===== config.mk =====
export PLATFORM = asap7
export DESIGN_NAME = instr_loader
export DESIGN_NICKNAME = d
export VERILOG_FILES = /design/src/rtl/loader_pkg.sv /design/src/rtl/instr_loader_word_assembler.sv /design/src/rtl/instr_loader.sv
export SDC_FILE = /design/constraint.sdc
export NUM_CORES = 1
export LEC_CHECK = 0
export BUFFER_PORTS_ARGS = -buffer_cell BUFx2_ASAP7_75t_R
export CORE_MARGIN = 2
export CORE_UTILIZATION = 52
export CORNER = TC
export DETAILED_ROUTE_END_ITERATION = 8
export GPL_ROUTABILITY_DRIVEN = 1
export PLACE_DENSITY = 0.77
export SLEW_MARGIN = 10
export SYNTH_ARGS = -nofsm -noshare
export SYNTH_HDL_FRONTEND = slang
export SYNTH_SLANG_ARGS = --single-unit

===== constraint.sdc =====
# times in ps, capacitances in fF
create_clock -name clk -period 300 [get_ports clk]
set_input_delay 15 -clock clk [delete_from_list [all_inputs] [get_ports clk]]
set_output_delay 15 -clock clk [all_outputs]
set_load 0.5 [all_outputs]

===== src/rtl/loader_pkg.sv =====
// -----------------------------------------------------------------------------
// loader_pkg
// Shared definitions for the byte-stream instruction loader:
//   - state_e           : loader FSM state encoding
//   - BYTES_PER_WORD    : bytes assembled into one instruction word
//   - MAX_WORDS_DEFAULT : default word capacity of the instruction memory
// -----------------------------------------------------------------------------
package loader_pkg;

  localparam int BYTES_PER_WORD    = 4;
  localparam int MAX_WORDS_DEFAULT = 10;

  typedef enum logic [2:0] {
    IDLE,
    HDR,
    DATA,
    WRITE,
    CSUM,
    DONE,
    ERR
  } state_e;

endpackage


===== src/rtl/instr_loader_word_assembler.sv =====
// -----------------------------------------------------------------------------
// word_assembler
// Packs stream bytes MSB-first into a 32-bit word and keeps a running XOR of
// every byte shifted in.
// Ports:
//   clk, reset    : clock, asynchronous active-low reset
//   clear_i       : zero the byte index, word register and checksum
//   shift_i       : accept byte_i into the word and the checksum
//   byte_i        : incoming stream byte
//   word_full_o   : the byte being shifted this cycle completes a word
//   word_next_o   : word value including byte_i (valid while word_full_o)
//   csum_o        : XOR of all bytes shifted since the last clear
// -----------------------------------------------------------------------------
module word_assembler
  import loader_pkg::*;
(
  input  logic        clk,
  input  logic        reset,
  input  logic        clear_i,
  input  logic        shift_i,
  input  logic [7:0]  byte_i,
  output logic        word_full_o,
  output logic [31:0] word_next_o,
  output logic [7:0]  csum_o
);

  localparam int IDX_W = $clog2(BYTES_PER_WORD);

  logic [IDX_W-1:0] byte_idx_q, byte_idx_d;
  logic [31:0]      word_q, word_d;
  logic [7:0]       csum_q, csum_d;

  // The completed word is presented combinationally so the top can register
  // it into wr_data on the same edge that accepts the last byte.
  assign word_next_o = {word_q[23:0], byte_i};
  assign word_full_o = shift_i && (byte_idx_q == IDX_W'(BYTES_PER_WORD - 1));
  assign csum_o      = csum_q;

  always_comb begin
    // NOTE: every variable gets a default first, so no path leaves it
    // unassigned and no latch is inferred.
    byte_idx_d = byte_idx_q;
    word_d     = word_q;
    csum_d     = csum_q;
    if (clear_i) begin
      byte_idx_d = '0;
      word_d     = '0;
      csum_d     = '0;
    end else if (shift_i) begin
      byte_idx_d = byte_idx_q + 1'b1;   // wraps modulo BYTES_PER_WORD
      word_d     = word_next_o;
      csum_d     = csum_q ^ byte_i;
    end
  end

  always_ff @(posedge clk or negedge reset) begin
    // NOTE: sequential state uses non-blocking assignments so every register
    // samples pre-edge values regardless of statement order.
    if (!reset) begin
      byte_idx_q <= '0;
      word_q     <= '0;
      csum_q     <= '0;
    end else begin
      byte_idx_q <= byte_idx_d;
      word_q     <= word_d;
      csum_q     <= csum_d;
    end
  end

endmodule


===== src/rtl/instr_loader.sv =====
// -----------------------------------------------------------------------------
// instr_loader
// Boot loader: receives a framed byte stream (count N, 4*N data bytes MSB
// first, XOR checksum), writes each assembled word into the instruction
// memory and releases the CPU only after a frame with a good checksum.
// Ports:
//   clk, reset  : clock, asynchronous active-low reset
//   in_data     : stream byte            in_valid : in_data valid
//   in_ready    : loader accepts a byte (transfer when in_valid && in_ready)
//   start       : re-arm pulse, honoured only in DONE or ERR
//   wr_en       : one-cycle memory write strobe
//   wr_addr     : byte address of the word (multiple of 4)
//   wr_data     : word, [31:24] at wr_addr, [7:0] at wr_addr+3
//   cpu_hold    : 1 keeps the CPU and PC in reset
//   load_done   : frame loaded with a good checksum
//   load_err    : frame rejected (oversize or bad checksum)
// All outputs are registered; their next values are decoded from the next
// state so they line up with the state register.
// -----------------------------------------------------------------------------
module instr_loader
  import loader_pkg::*;
#(
  parameter int MAX_WORDS = MAX_WORDS_DEFAULT,
  parameter int AW        = 32
) (
  input  logic          clk,
  input  logic          reset,
  input  logic [7:0]    in_data,
  input  logic          in_valid,
  output logic          in_ready,
  input  logic          start,
  output logic          wr_en,
  output logic [AW-1:0] wr_addr,
  output logic [31:0]   wr_data,
  output logic          cpu_hold,
  output logic          load_done,
  output logic          load_err
);

  localparam logic [7:0] MAX_N = 8'(MAX_WORDS);

  state_e        state_q, state_d;
  logic [7:0]    n_q, n_d;
  logic [7:0]    word_idx_q, word_idx_d;

  logic          in_ready_q, in_ready_d;
  logic          wr_en_q, wr_en_d;
  logic [AW-1:0] wr_addr_q, wr_addr_d;
  logic [31:0]   wr_data_q, wr_data_d;
  logic          cpu_hold_q, cpu_hold_d;
  logic          load_done_q, load_done_d;
  logic          load_err_q, load_err_d;

  logic          transfer;
  logic          asm_clear, asm_shift;
  logic          word_full;
  logic [31:0]   word_next;
  logic [7:0]    csum;

  assign transfer = in_valid && in_ready_q;

  word_assembler u_asm (
    .clk         (clk),
    .reset       (reset),
    .clear_i     (asm_clear),
    .shift_i     (asm_shift),
    .byte_i      (in_data),
    .word_full_o (word_full),
    .word_next_o (word_next),
    .csum_o      (csum)
  );

  // State register (with the frame counters and registered outputs).
  always_ff @(posedge clk or negedge reset) begin
    if (!reset) begin
      state_q     <= IDLE;
      n_q         <= '0;
      word_idx_q  <= '0;
      in_ready_q  <= 1'b0;
      wr_en_q     <= 1'b0;
      wr_addr_q   <= '0;
      wr_data_q   <= '0;
      cpu_hold_q  <= 1'b1;
      load_done_q <= 1'b0;
      load_err_q  <= 1'b0;
    end else begin
      state_q     <= state_d;
      n_q         <= n_d;
      word_idx_q  <= word_idx_d;
      in_ready_q  <= in_ready_d;
      wr_en_q     <= wr_en_d;
      wr_addr_q   <= wr_addr_d;
      wr_data_q   <= wr_data_d;
      cpu_hold_q  <= cpu_hold_d;
      load_done_q <= load_done_d;
      load_err_q  <= load_err_d;
    end
  end

  // Next-state logic.
  always_comb begin
    state_d    = state_q;
    n_d        = n_q;
    word_idx_d = word_idx_q;
    asm_clear  = 1'b0;
    asm_shift  = 1'b0;
    unique case (state_q)
      IDLE: state_d = HDR;
      HDR: begin
        if (transfer) begin
          n_d        = in_data;
          word_idx_d = '0;
          asm_clear  = 1'b1;
          if (in_data > MAX_N)        state_d = ERR;
          else if (in_data == 8'd0)   state_d = CSUM;
          else                        state_d = DATA;
        end
      end
      DATA: begin
        if (transfer) begin
          asm_shift = 1'b1;
          if (word_full) state_d = WRITE;
        end
      end
      WRITE: begin
        word_idx_d = word_idx_q + 8'd1;
        state_d    = (word_idx_q + 8'd1 == n_q) ? CSUM : DATA;
      end
      CSUM: begin
        // The checksum byte itself is compared, never accumulated.
        if (transfer) state_d = (in_data == csum) ? DONE : ERR;
      end
      DONE, ERR: begin
        if (start) state_d = HDR;
      end
      default: state_d = IDLE;
    endcase
  end

  // Output decode from the next state, registered in the state process.
  always_comb begin
    in_ready_d  = (state_d == HDR) || (state_d == DATA) || (state_d == CSUM);
    wr_en_d     = (state_d == WRITE);
    wr_addr_d   = wr_addr_q;
    wr_data_d   = wr_data_q;
    cpu_hold_d  = (state_d != DONE);
    load_done_d = (state_d == DONE);
    load_err_d  = (state_d == ERR);
    if (state_d == WRITE) begin
      // word_idx_q still holds the index of the word being completed.
      wr_addr_d = AW'({word_idx_q, 2'b00});
      wr_data_d = word_next;
    end
  end

  assign in_ready  = in_ready_q;
  assign wr_en     = wr_en_q;
  assign wr_addr   = wr_addr_q;
  assign wr_data   = wr_data_q;
  assign cpu_hold  = cpu_hold_q;
  assign load_done = load_done_q;
  assign load_err  = load_err_q;

endmodule


Word-level counts from Yosys, hierarchy flattened
Cells that the tools add are included.
{ "totals": {"regBits": 98, "word_cells": 66} }
{ "classes": {"add_sub_neg": 2, "order_cmp": 1, "n_eq_ne": 17, "n_mux": 21, "bitwise": 1, "reduce_logical": 11} }
{ "op_table": {"columns": ["cell", "n"], "rows": [
  ["2-to-1 mux 24 bit", 2],
  ["2-to-1 mux 3 bit", 8],
  ["2-to-1 mux 8 bit", 3],
  ["equality test 3 bit (second input constant)", 6],
  ["case mux 3 bit (6 select lines)", 1],
  ["equality test 8 bit", 2],
  ["case mux 8 bit (2 select lines)", 1],
  ["equality test 3 x 2 -> 1 bit (second input constant)", 4],
  ["adder 8 x 1 -> 8 bit (second input constant)", 1],
  ["greater-than comparator 8 x 4 -> 1 bit (second input constant)", 1],
  ["logical NOT 8 bit", 1],
  ["XOR 8 bit", 1],
  ["equality test 3 x 1 -> 1 bit (second input constant)", 2],
  ["2-to-1 mux 2 bit", 3],
  ["AND reduction 2 bit", 2],
  ["nonzero test 2 bit", 2],
  ["logical NOT 3 bit", 1],
  ["2-to-1 mux 1 bit", 3],
  ["inequality test 3 bit (second input constant)", 1],
  ["adder 2 x 1 -> 2 bit (second input constant)", 1],
  ["equality test 2 bit (second input constant)", 1],
  ["logical AND 1 bit", 2],
  ["logical OR 1 bit", 2],
  ["inequality test 2 bit (second input constant)", 1],
  ["OR reduction 2 bit", 1]
]} }

Logic depth before layout (Yosys ltp)
Gate-level depths: netlist (run 1).
{ "depth": {"word_depth": 10, "mapped_depth": 10} }

Cells and area by module
A second synthesis (run 1) with hierarchy kept.
{ "unflattened": {"cells_unflattened": 526, "area_unflattened_um2": 74.650} }
{ "by_module_without_submodules": {"columns": ["mod", "n_inst", "cells_per_inst", "area_each_um2", "seq_area_each_um2"], "rows": [
  ["instr_loader", 1, 361, 49.805, 24.261],
  ["word_assembler", 1, 165, 24.844, 12.889]
]} }

Least setup slack after synthesis (run 1)
No wires, ideal clock.
{ "synth_timing": {"path_kind": "flip-flop to flip-flop", "start": "register word_idx_q[4]", "end": "register load_err_q, in the netlist load_err", "setup_time_ps": 18.5, "arrival_time_ps": 299.2, "required_time_ps": 281.5, "setup_slack_ps": -17.8, "stages_incl_launch_ff": 9, "n_path_buf": 2, "cell_sequence": "DFFASRHQNx1 > OR5x1 > BUFx6f > XNOR2x2 > AND3x1 > AND4x1 > AO21x1 > BUFx6f > AND2x4"} }
{ "synth_between": {"elab_chain_len": 5} }
{ "synth_rtl": {"columns": ["element", "line", "text"], "rows": [
  ["from (decl)", "instr_loader.sv:44", "logic [7:0] word_idx_q, word_idx_d;"],
  ["from (signal assigned)", "instr_loader.sv:89", "word_idx_q <= word_idx_d;"],
  ["adder 8 x 1 -> 8 bit", "instr_loader.sv:127", "state_d = (word_idx_q + 8'd1 == n_q) ? CSUM : DATA;"],
  ["equality test 8 bit", "instr_loader.sv:127", null],
  ["2-to-1 mux 3 bit", "instr_loader.sv:127", null],
  ["case mux 3 bit (6 select lines)", "instr_loader.sv:107", "unique case (state_q)"],
  ["via state_d[2]", "instr_loader.sv:42", "state_e state_q, state_d;"],
  ["equality test 3 bit", "instr_loader.sv:148", "load_err_d = (state_d == ERR);"],
  ["via load_err_d", "instr_loader.sv:52", "logic load_err_q, load_err_d;"],
  ["to (signal assigned)", "instr_loader.sv:96", "load_err_q <= load_err_d;"],
  ["to (decl)", "instr_loader.sv:52", null]
]} }
The timed path passes the listed nets, and every way through them passes these cells.
A chain may end at the register's enable or synchronous reset.

Worst setup path after layout (run 1)
{ "layout_timing": {"start": "register word_idx_q[0]", "end": "register in_ready_q, in the netlist in_ready"} }
{ "layout_between": {"elab_chain_len": 7, "elab_cells_between_ends": 9, "cone_classes": "add/sub (1); eq/ne (4); mux (2); reduce/logical (2)"} }
{ "layout_rtl": {"columns": ["element", "line", "text"], "rows": [
  ["adder 8 x 1 -> 8 bit (*)", "instr_loader.sv:127", null],
  ["equality test 8 bit (*)", "instr_loader.sv:127", null],
  ["2-to-1 mux 3 bit (*)", "instr_loader.sv:127", null],
  ["case mux 3 bit (6 select lines) (*)", "instr_loader.sv:107", null],
  ["equality test 3 x 1 -> 1 bit / equality test 3 x 2 -> 1 bit (equally long branches)", "instr_loader.sv:142", "in_ready_d = (state_d == HDR) || (state_d == DATA) || (state_d == CSUM);"],
  ["logical OR 1 bit", "instr_loader.sv:142", null],
  ["logical OR 1 bit (*)", "instr_loader.sv:142", null],
  ["via in_ready_d", "instr_loader.sv:46", "logic in_ready_q, in_ready_d;"],
  ["to (signal assigned)", "instr_loader.sv:90", "in_ready_q <= in_ready_d;"],
  ["to (decl)", "instr_loader.sv:46", null]
]} }
The timed path passes the listed nets; every way through them passes the cells marked *.

==> flow_metrics.tcl, run 1 <==
set metrics [dict create \
    status "complete, but fails checks" \
    violations "setup timing" \
    clock_skew_ps 5.33 \
    setup.worst_path.end_class "flip-flop" \
    swShare_pct 35.3 \
    max_stage_delay_ps 74 \
    routed_wl_um 1370 \
    critPathMaxFanout 4 \
    setup_viol 3 \
    cts_tree "done" \
    worstHoldStart "in_data[3]" \
    critPathArrivalTime_ps 352 \
    grt_pass1_vias 4405 \
    path_clk_slew_ps 30 \
    num_antenna_cells 0 \
    holdWs_ps 3.84 \
    syn_area_um2 71.5 \
    yosysUniqueCellTypes 33 \
    avgSynthCellArea_um2 0.149 \
    fin_area_um2 84.8 \
    grt_use_total_pct 6.86 \
    seqPwrFrac_pct 43.3 \
    yosysWarnings 1 \
    initial_utilization_pct 54.1 \
    slew_headroom_pct 42.5 \
    cts_sinks 98 \
    ys_ff_latch 98 \
    syn_inst 480 \
    fmax_mhz 3310 \
    switchingPower_mw 0.566 \
    drcViolationCount 0 \
    worst_pin_slew_ps 184 \
    port_buffers 56 \
    slew_viol_final 0 \
    root_buffer "BUFx4" \
    grt_first_pass_wirelength_um 2200 \
    clkPwrFrac_pct 12.1 \
    rsz0062_at_grt "true" \
    power.leakage_nw 56.5 \
    gp_congestion 0.553 \
    ir_drop_mv 5.97 \
    yosys_most_used_dff "DFFASRHQNx1" \
    firstDrtPassIters 4 \
    ys_seq_area_share_pct 51.9 \
    max-cap-violations 0 \
    vias_per_cell 6.35 \
    die_h_um 15.7 \
    drive_above_1_share_pct 31.0 \
    path_cells "OR5x1 > XNOR2x2 > AND3x1 > AND4x1 > BUFx3 > OAI21x1 > OAI22x1" \
    cp_slowest_cell "DFFASRHQNx1" \
    total_power_mw 1.60 \
    layout_setup_ws_ps -2.54 \
    period_share_pct 101 \
    min_path_type "input pin to flip-flop" \
    first_iter_violations 116 \
    crit_type "flip-flop to flip-flop" \
    hold_end "u_asm.csum_o[3]" \
    clockBufferDepth 2 \
    hpwl_um 995 \
    ant_nets 0 \
    syn_to_final_growth_pct 18.5 \
    clkLatencyLatePin_ps 67 \
    core_region_area_um2 132 \
    async_flop_share_pct 100 \
    dpl_cell_area_um2 81.5 \
    grt_max_degree 82 \
    pwr_density_cell_mw_per_mm2 18900 \
    period_minus_slack_ps 303 \
    via_count 4791 \
    r2r-start "word_idx_q[0]" \
    cts_setup_buffers 0 \
    die_area_um2 247 \
    whs_path_depth 4 \
    cts_buffers 9 \
    p_int_mw 1.04 \
    rrSetupSlack_ps -3 \
    critPathTopFamily "simple AND/OR/NAND/NOR gates" \
    ios 81 \
    chipWidth_um 15.7 \
    h-tree-depth 3 \
    pwr-share-comb_pct 44.5 \
    row_count 42 \
    overflow 0 \
    reg2reg_depth 7 \
    r2r_end "in_ready" \
    required_ps 349 \
    startpoint_type "flip-flop" \
    wl_per_cell_um 1.81 \
    layout_common_cells "98 x DFFASRHQNx1, 98 x TIEHIx1, 82 x BUFx2" \
    finalNetCount 679 \
    hold_viol_final 0 \
    path_buf_inv 1 \
]
## what timing repair did
| item | 4_1_cts | 5_1_grt |
|---|---|---|
| endpoints found under the setup margin | 4 | 5 |
| endpoints found under the hold margin | 49 | 0 |
| hold buffers | 25 | 0 |
| gates resized for setup | 1 | 0 |
| pin swaps | 4 | 3 |
## cell usage after synthesis, types with 2 or more instances
cell type / number / area [um2]
BUFx4f: 2 / 0.233
OR2x2: 2 / 0.175
BUFx2: 39 / 2.84
INVx1: 67 / 2.93
XOR2x2: 3 / 0.481
OAI22x1: 16 / 2.33
AND4x1: 6 / 0.612
XNOR2x2: 15 / 2.41
NAND2x1: 37 / 3.24
OR5x1: 3 / 0.350
AO21x1: 42 / 3.67
AND2x2: 11 / 0.962
OAI21x1: 16 / 1.87
OA211x2: 2 / 0.233
AND3x1: 11 / 0.962
OR4x1: 6 / 0.612
OA21x2: 41 / 4.18
OR3x1: 12 / 1.05
DFFASRHQNx1: 98 / 37.1
BUFx6f: 4 / 0.583
NOR2x1: 20 / 1.75
INVx2: 3 / 0.175
BUFx3: 10 / 0.875
AND5x1: 3 / 0.350
AOI211x1: 2 / 0.350
AND2x4: 2 / 0.292
## how the worst max path moves through the flow
| stage | from | to | depth (start not counted) |
|---|---|---|---|
| after floorplan | word_idx_q[0] | load_err | 9 |
| after global placement | word_idx_q[0] | in_ready | 7 |
| after detailed placement | word_idx_q[0] | in_ready | 7 |
| after CTS | word_idx_q[1] | in_ready | 7 |
| after global routing | word_idx_q[0] | in_ready | 7 |
| final | word_idx_q[0] | in_ready | 7 |
## tightest hold or removal path, cell delays in order
cell and delay (ps):
BUFx2 15, BUFx2 23, AND3x1 18, AO21x1 17
## power groups by stage
stage | logic (mW) | clock network, mW | registers (mW)
global route | 0.754 | 0.208 | 0.704
finish | 0.713 | 0.194 | 0.694
detailed placement | 0.708 | 0 | 0.706
CTS | 0.717 | 0.195 | 0.695
floorplan | 0.545 | 0 | 0.689
global placement | 0.697 | 0 | 0.702
## cell type report
class                      count  area, um2
clock buffer                  11       1.06
tie                          122       5.34
inverter                      70       3.11
clock inverter                 4      0.350
multi-input combinational    254       26.4
fill                         710       47.5
tap                           84       2.45
sequential                    98       37.1
timing repair buffer         112       8.92
## state kept, by name, indices dropped and copies added (netlist names)
signal and cells:
cpu_hold 1, in_ready 1, load_done 1, load_err 1, n_q 8, state_q 3, u_asm.byte_idx_q 2, u_asm.csum_o 8
u_asm.word_q 24, word_idx_q 8, wr_addr 8, wr_data 32, wr_en 1
## metrics by stage
stage / setup TNS, ps / utilization, % / setup slack, ps / cells
global route: -23.7 / 64.1 / -7.70 / 755
CTS: -1.46 / 64.1 / -1.20 / 755
floorplan: -29.7 / - / -14.4 / 600
global placement: -7.50 / 61.7 / -2.52 / 715
finish: -3.31 / 64.1 / -2.54 / 755
detailed placement: -23.8 / 61.7 / -6.70 / 715
## per-layer routing
layer  track usage [%]  wire length [um]
M2                15.1               471
M3                13.8               694
M4                2.40               165
M5                2.29                38
M6                   0                 0
M7                   0                 0
## cells by family after synthesis
kind of cell    after synthesis  share of synthesized area (%)
other cells                   2                          0.122
buf+inv                     126                           11.0
xor+xnor                     18                           4.04
simple gates                113                           14.5
fa+ha+maj                     1                          0.183
flops                        98                           51.9
compound gates              122                           18.2
Power figures use the tool's default switching activity.
==> run 2: changes to the inputs <==
Settings changed: BUFFER_PORTS_ARGS -buffer_cell BUFx2_ASAP7_75t_R to -buffer_cell BUFx3_ASAP7_75t_R.
==> flow_metrics.tcl, run 2 (synthesis gave the netlist of run 1 again) <==
set metrics [dict create \
    status "complete, but fails checks" \
    violations "setup timing" \
    whs_path_depth 4 \
    r2r-start "word_idx_q[0]" \
    grt_first_pass_wirelength_um 2220 \
    slew_headroom_pct 31.3 \
    cts_buffers 9 \
    wl_per_cell_um 1.84 \
    hold_viol_final 0 \
    syn_to_final_growth_pct 20.5 \
    row_count 42 \
    fillers 728 \
    swShare_pct 34.3 \
    ir_drop_mv 6.01 \
    overflow 0 \
    clkPwrFrac_pct 12.8 \
    crit_type "flip-flop to flip-flop" \
    finalNetCount 682 \
    seqPwrFrac_pct 41.9 \
    via_count 4817 \
    max_stage_delay_ps 73 \
    ant_nets 0 \
    switchingPower_mw 0.567 \
    ios 81 \
    layout_setup_ws_ps -4.55 \
    cp_slowest_cell "DFFASRHQNx1" \
    critPathArrivalTime_ps 354 \
    min_path_type "input pin to flip-flop" \
    clock_skew_ps 4.93 \
    cts_tree "done" \
    drive_above_1_share_pct 31.4 \
    path_buf_inv 1 \
    r2r_end "in_ready" \
    die_h_um 15.7 \
    hold_end "wr_data[0]" \
    port_buffers 56 \
    rsz0062_at_grt "true" \
    path_depth 7 \
    root_buffer "BUFx4" \
    path_clk_slew_ps 28 \
    pwr_density_cell_mw_per_mm2 19200 \
    critPathMaxFanout 4 \
    worstHoldStart "in_data[0]" \
    chipWidth_um 15.7 \
    fin_tns_setup_ps -8.55 \
    power.leakage_nw 59.5 \
    multi_input_area_um2 26.4 \
    pwr-share-comb_pct 45.3 \
    core_region_area_um2 132 \
    first_iter_violations 95 \
    numPlacedInstances 714 \
    max-cap-violations 0 \
    die_area_um2 247 \
    grt_use_total_pct 6.92 \
    path_cells "OR5x1 > XNOR2x2 > AND3x1 > AND4x1 > BUFx3 > OAI21x1 > OAI22x1" \
    layout_common_cells "98 x DFFASRHQNx1, 98 x TIEHIx1, 82 x BUFx3" \
    cts_sinks 98 \
    num_antenna_cells 0 \
    critPathTopFamily "simple AND/OR/NAND/NOR gates" \
    grt_pass1_vias 4393 \
    holdWs_ps 6.60 \
    period_share_pct 102 \
    grt_max_degree 52 \
    gp_congestion 0.548 \
    h-tree-depth 3 \
    startpoint_type "flip-flop" \
    worst_pin_slew_ps 220 \
    clkLatencyLatePin_ps 66 \
    total_power_mw 1.65 \
    fin_area_um2 86.2 \
    vias_per_cell 6.35 \
    firstDrtPassIters 3 \
    place_ws_ps -7.36 \
    fin_util_pct 65.2 \
    required_ps 349 \
    reg2reg_depth 7 \
    setup_viol 3 \
    p_int_mw 1.08 \
    routed_wl_um 1400 \
    rrSetupSlack_ps -5 \
    ff_latch_area_um2 37.1 \
    largest_reg_flops 32 \
    dpl_cell_area_um2 82.3 \
    initial_utilization_pct 54.1 \
    hpwl_um 970 \
    slew_viol_final 0 \
    setup.worst_path.end_class "flip-flop" \
    fmax_mhz 3280 \
    drcViolationCount 0 \
    period_minus_slack_ps 305 \
    stdcell_count 759 \
    clockBufferDepth 2 \
]
run 2: cell count changes in the layout (fill, tap and decap cells not counted):
| cell | before | now |
|---|---|---|
| INVx3 | 1 | 4 |
| BUFx6f | 5 | 3 |
| INVx5 | 1 | 0 |
| INVx4 | 2 | 1 |
| BUFx8 | 0 | 2 |
| BUFx2 | 82 | 29 |
| INVx2 | 3 | 2 |
| BUFx3 | 27 | 82 |
| BUFx10 | 0 | 2 |
run 2: cell type report:
cell class	count	share of cell area [%]
Clock buffer	12	1.56
Clock inverter	4	0.355
Inverter	70	3.62
Multi-Input combinational cell	254	30.7
Sequential cell	98	43.1
Tap cell	84	2.84
Tie cell	122	6.19
Timing Repair Buffer	115	11.7
run 2: power groups by stage:
stage | Combinational, mW | Clock [mW] | Sequential [mW]
global route | 0.789 | 0.225 | 0.702
detailed placement | 0.742 | 0 | 0.704
CTS | 0.752 | 0.213 | 0.693
global placement | 0.731 | 0 | 0.702
finish | 0.748 | 0.212 | 0.692
floorplan | 0.545 | 0 | 0.689
run 2: what timing repair did:
item / in CTS / in global routing
endpoints found under the setup margin: 4 / 19
hold buffers: 26 / 2
setup buffers: 1 / 0
endpoints found under the hold margin: 79 / 2
resized for setup: 1 / 2
pin swaps: 4 / 2
run 2: worst max path at each step:
stage	startpoint	end
floorplan	word_idx_q[0]	load_err
global route	word_idx_q[0]	in_ready
finish	word_idx_q[0]	in_ready
global placement	word_idx_q[0]	load_done
detailed placement	word_idx_q[0]	load_err
CTS	word_idx_q[0]	in_ready
run 2: worst register-to-register path, stage by stage (launching register included):
cell         delay, ps
DFFASRHQNx1         73
OR5x1               67
XNOR2x2             36
AND3x1              24
AND4x1              35
BUFx3               22
OAI21x1             15
OAI22x1             19
run 2: metal layers:
| metal | global-route usage, % | part of all wire, % | wire length, um | up-vias |
|---|---|---|---|---|
| M1 | - | - | - | 1784 |
| M6 | 0 | 0 | 0 | 0 |
| M5 | 2.37 | 3.0 | 42 | 0 |
| M4 | 2.48 | 12 | 161 | 52 |
| M7 | 0 | 0 | 0 | - |
| M3 | 13.9 | 49 | 687 | 321 |
| M2 | 15.1 | 36 | 503 | 2660 |
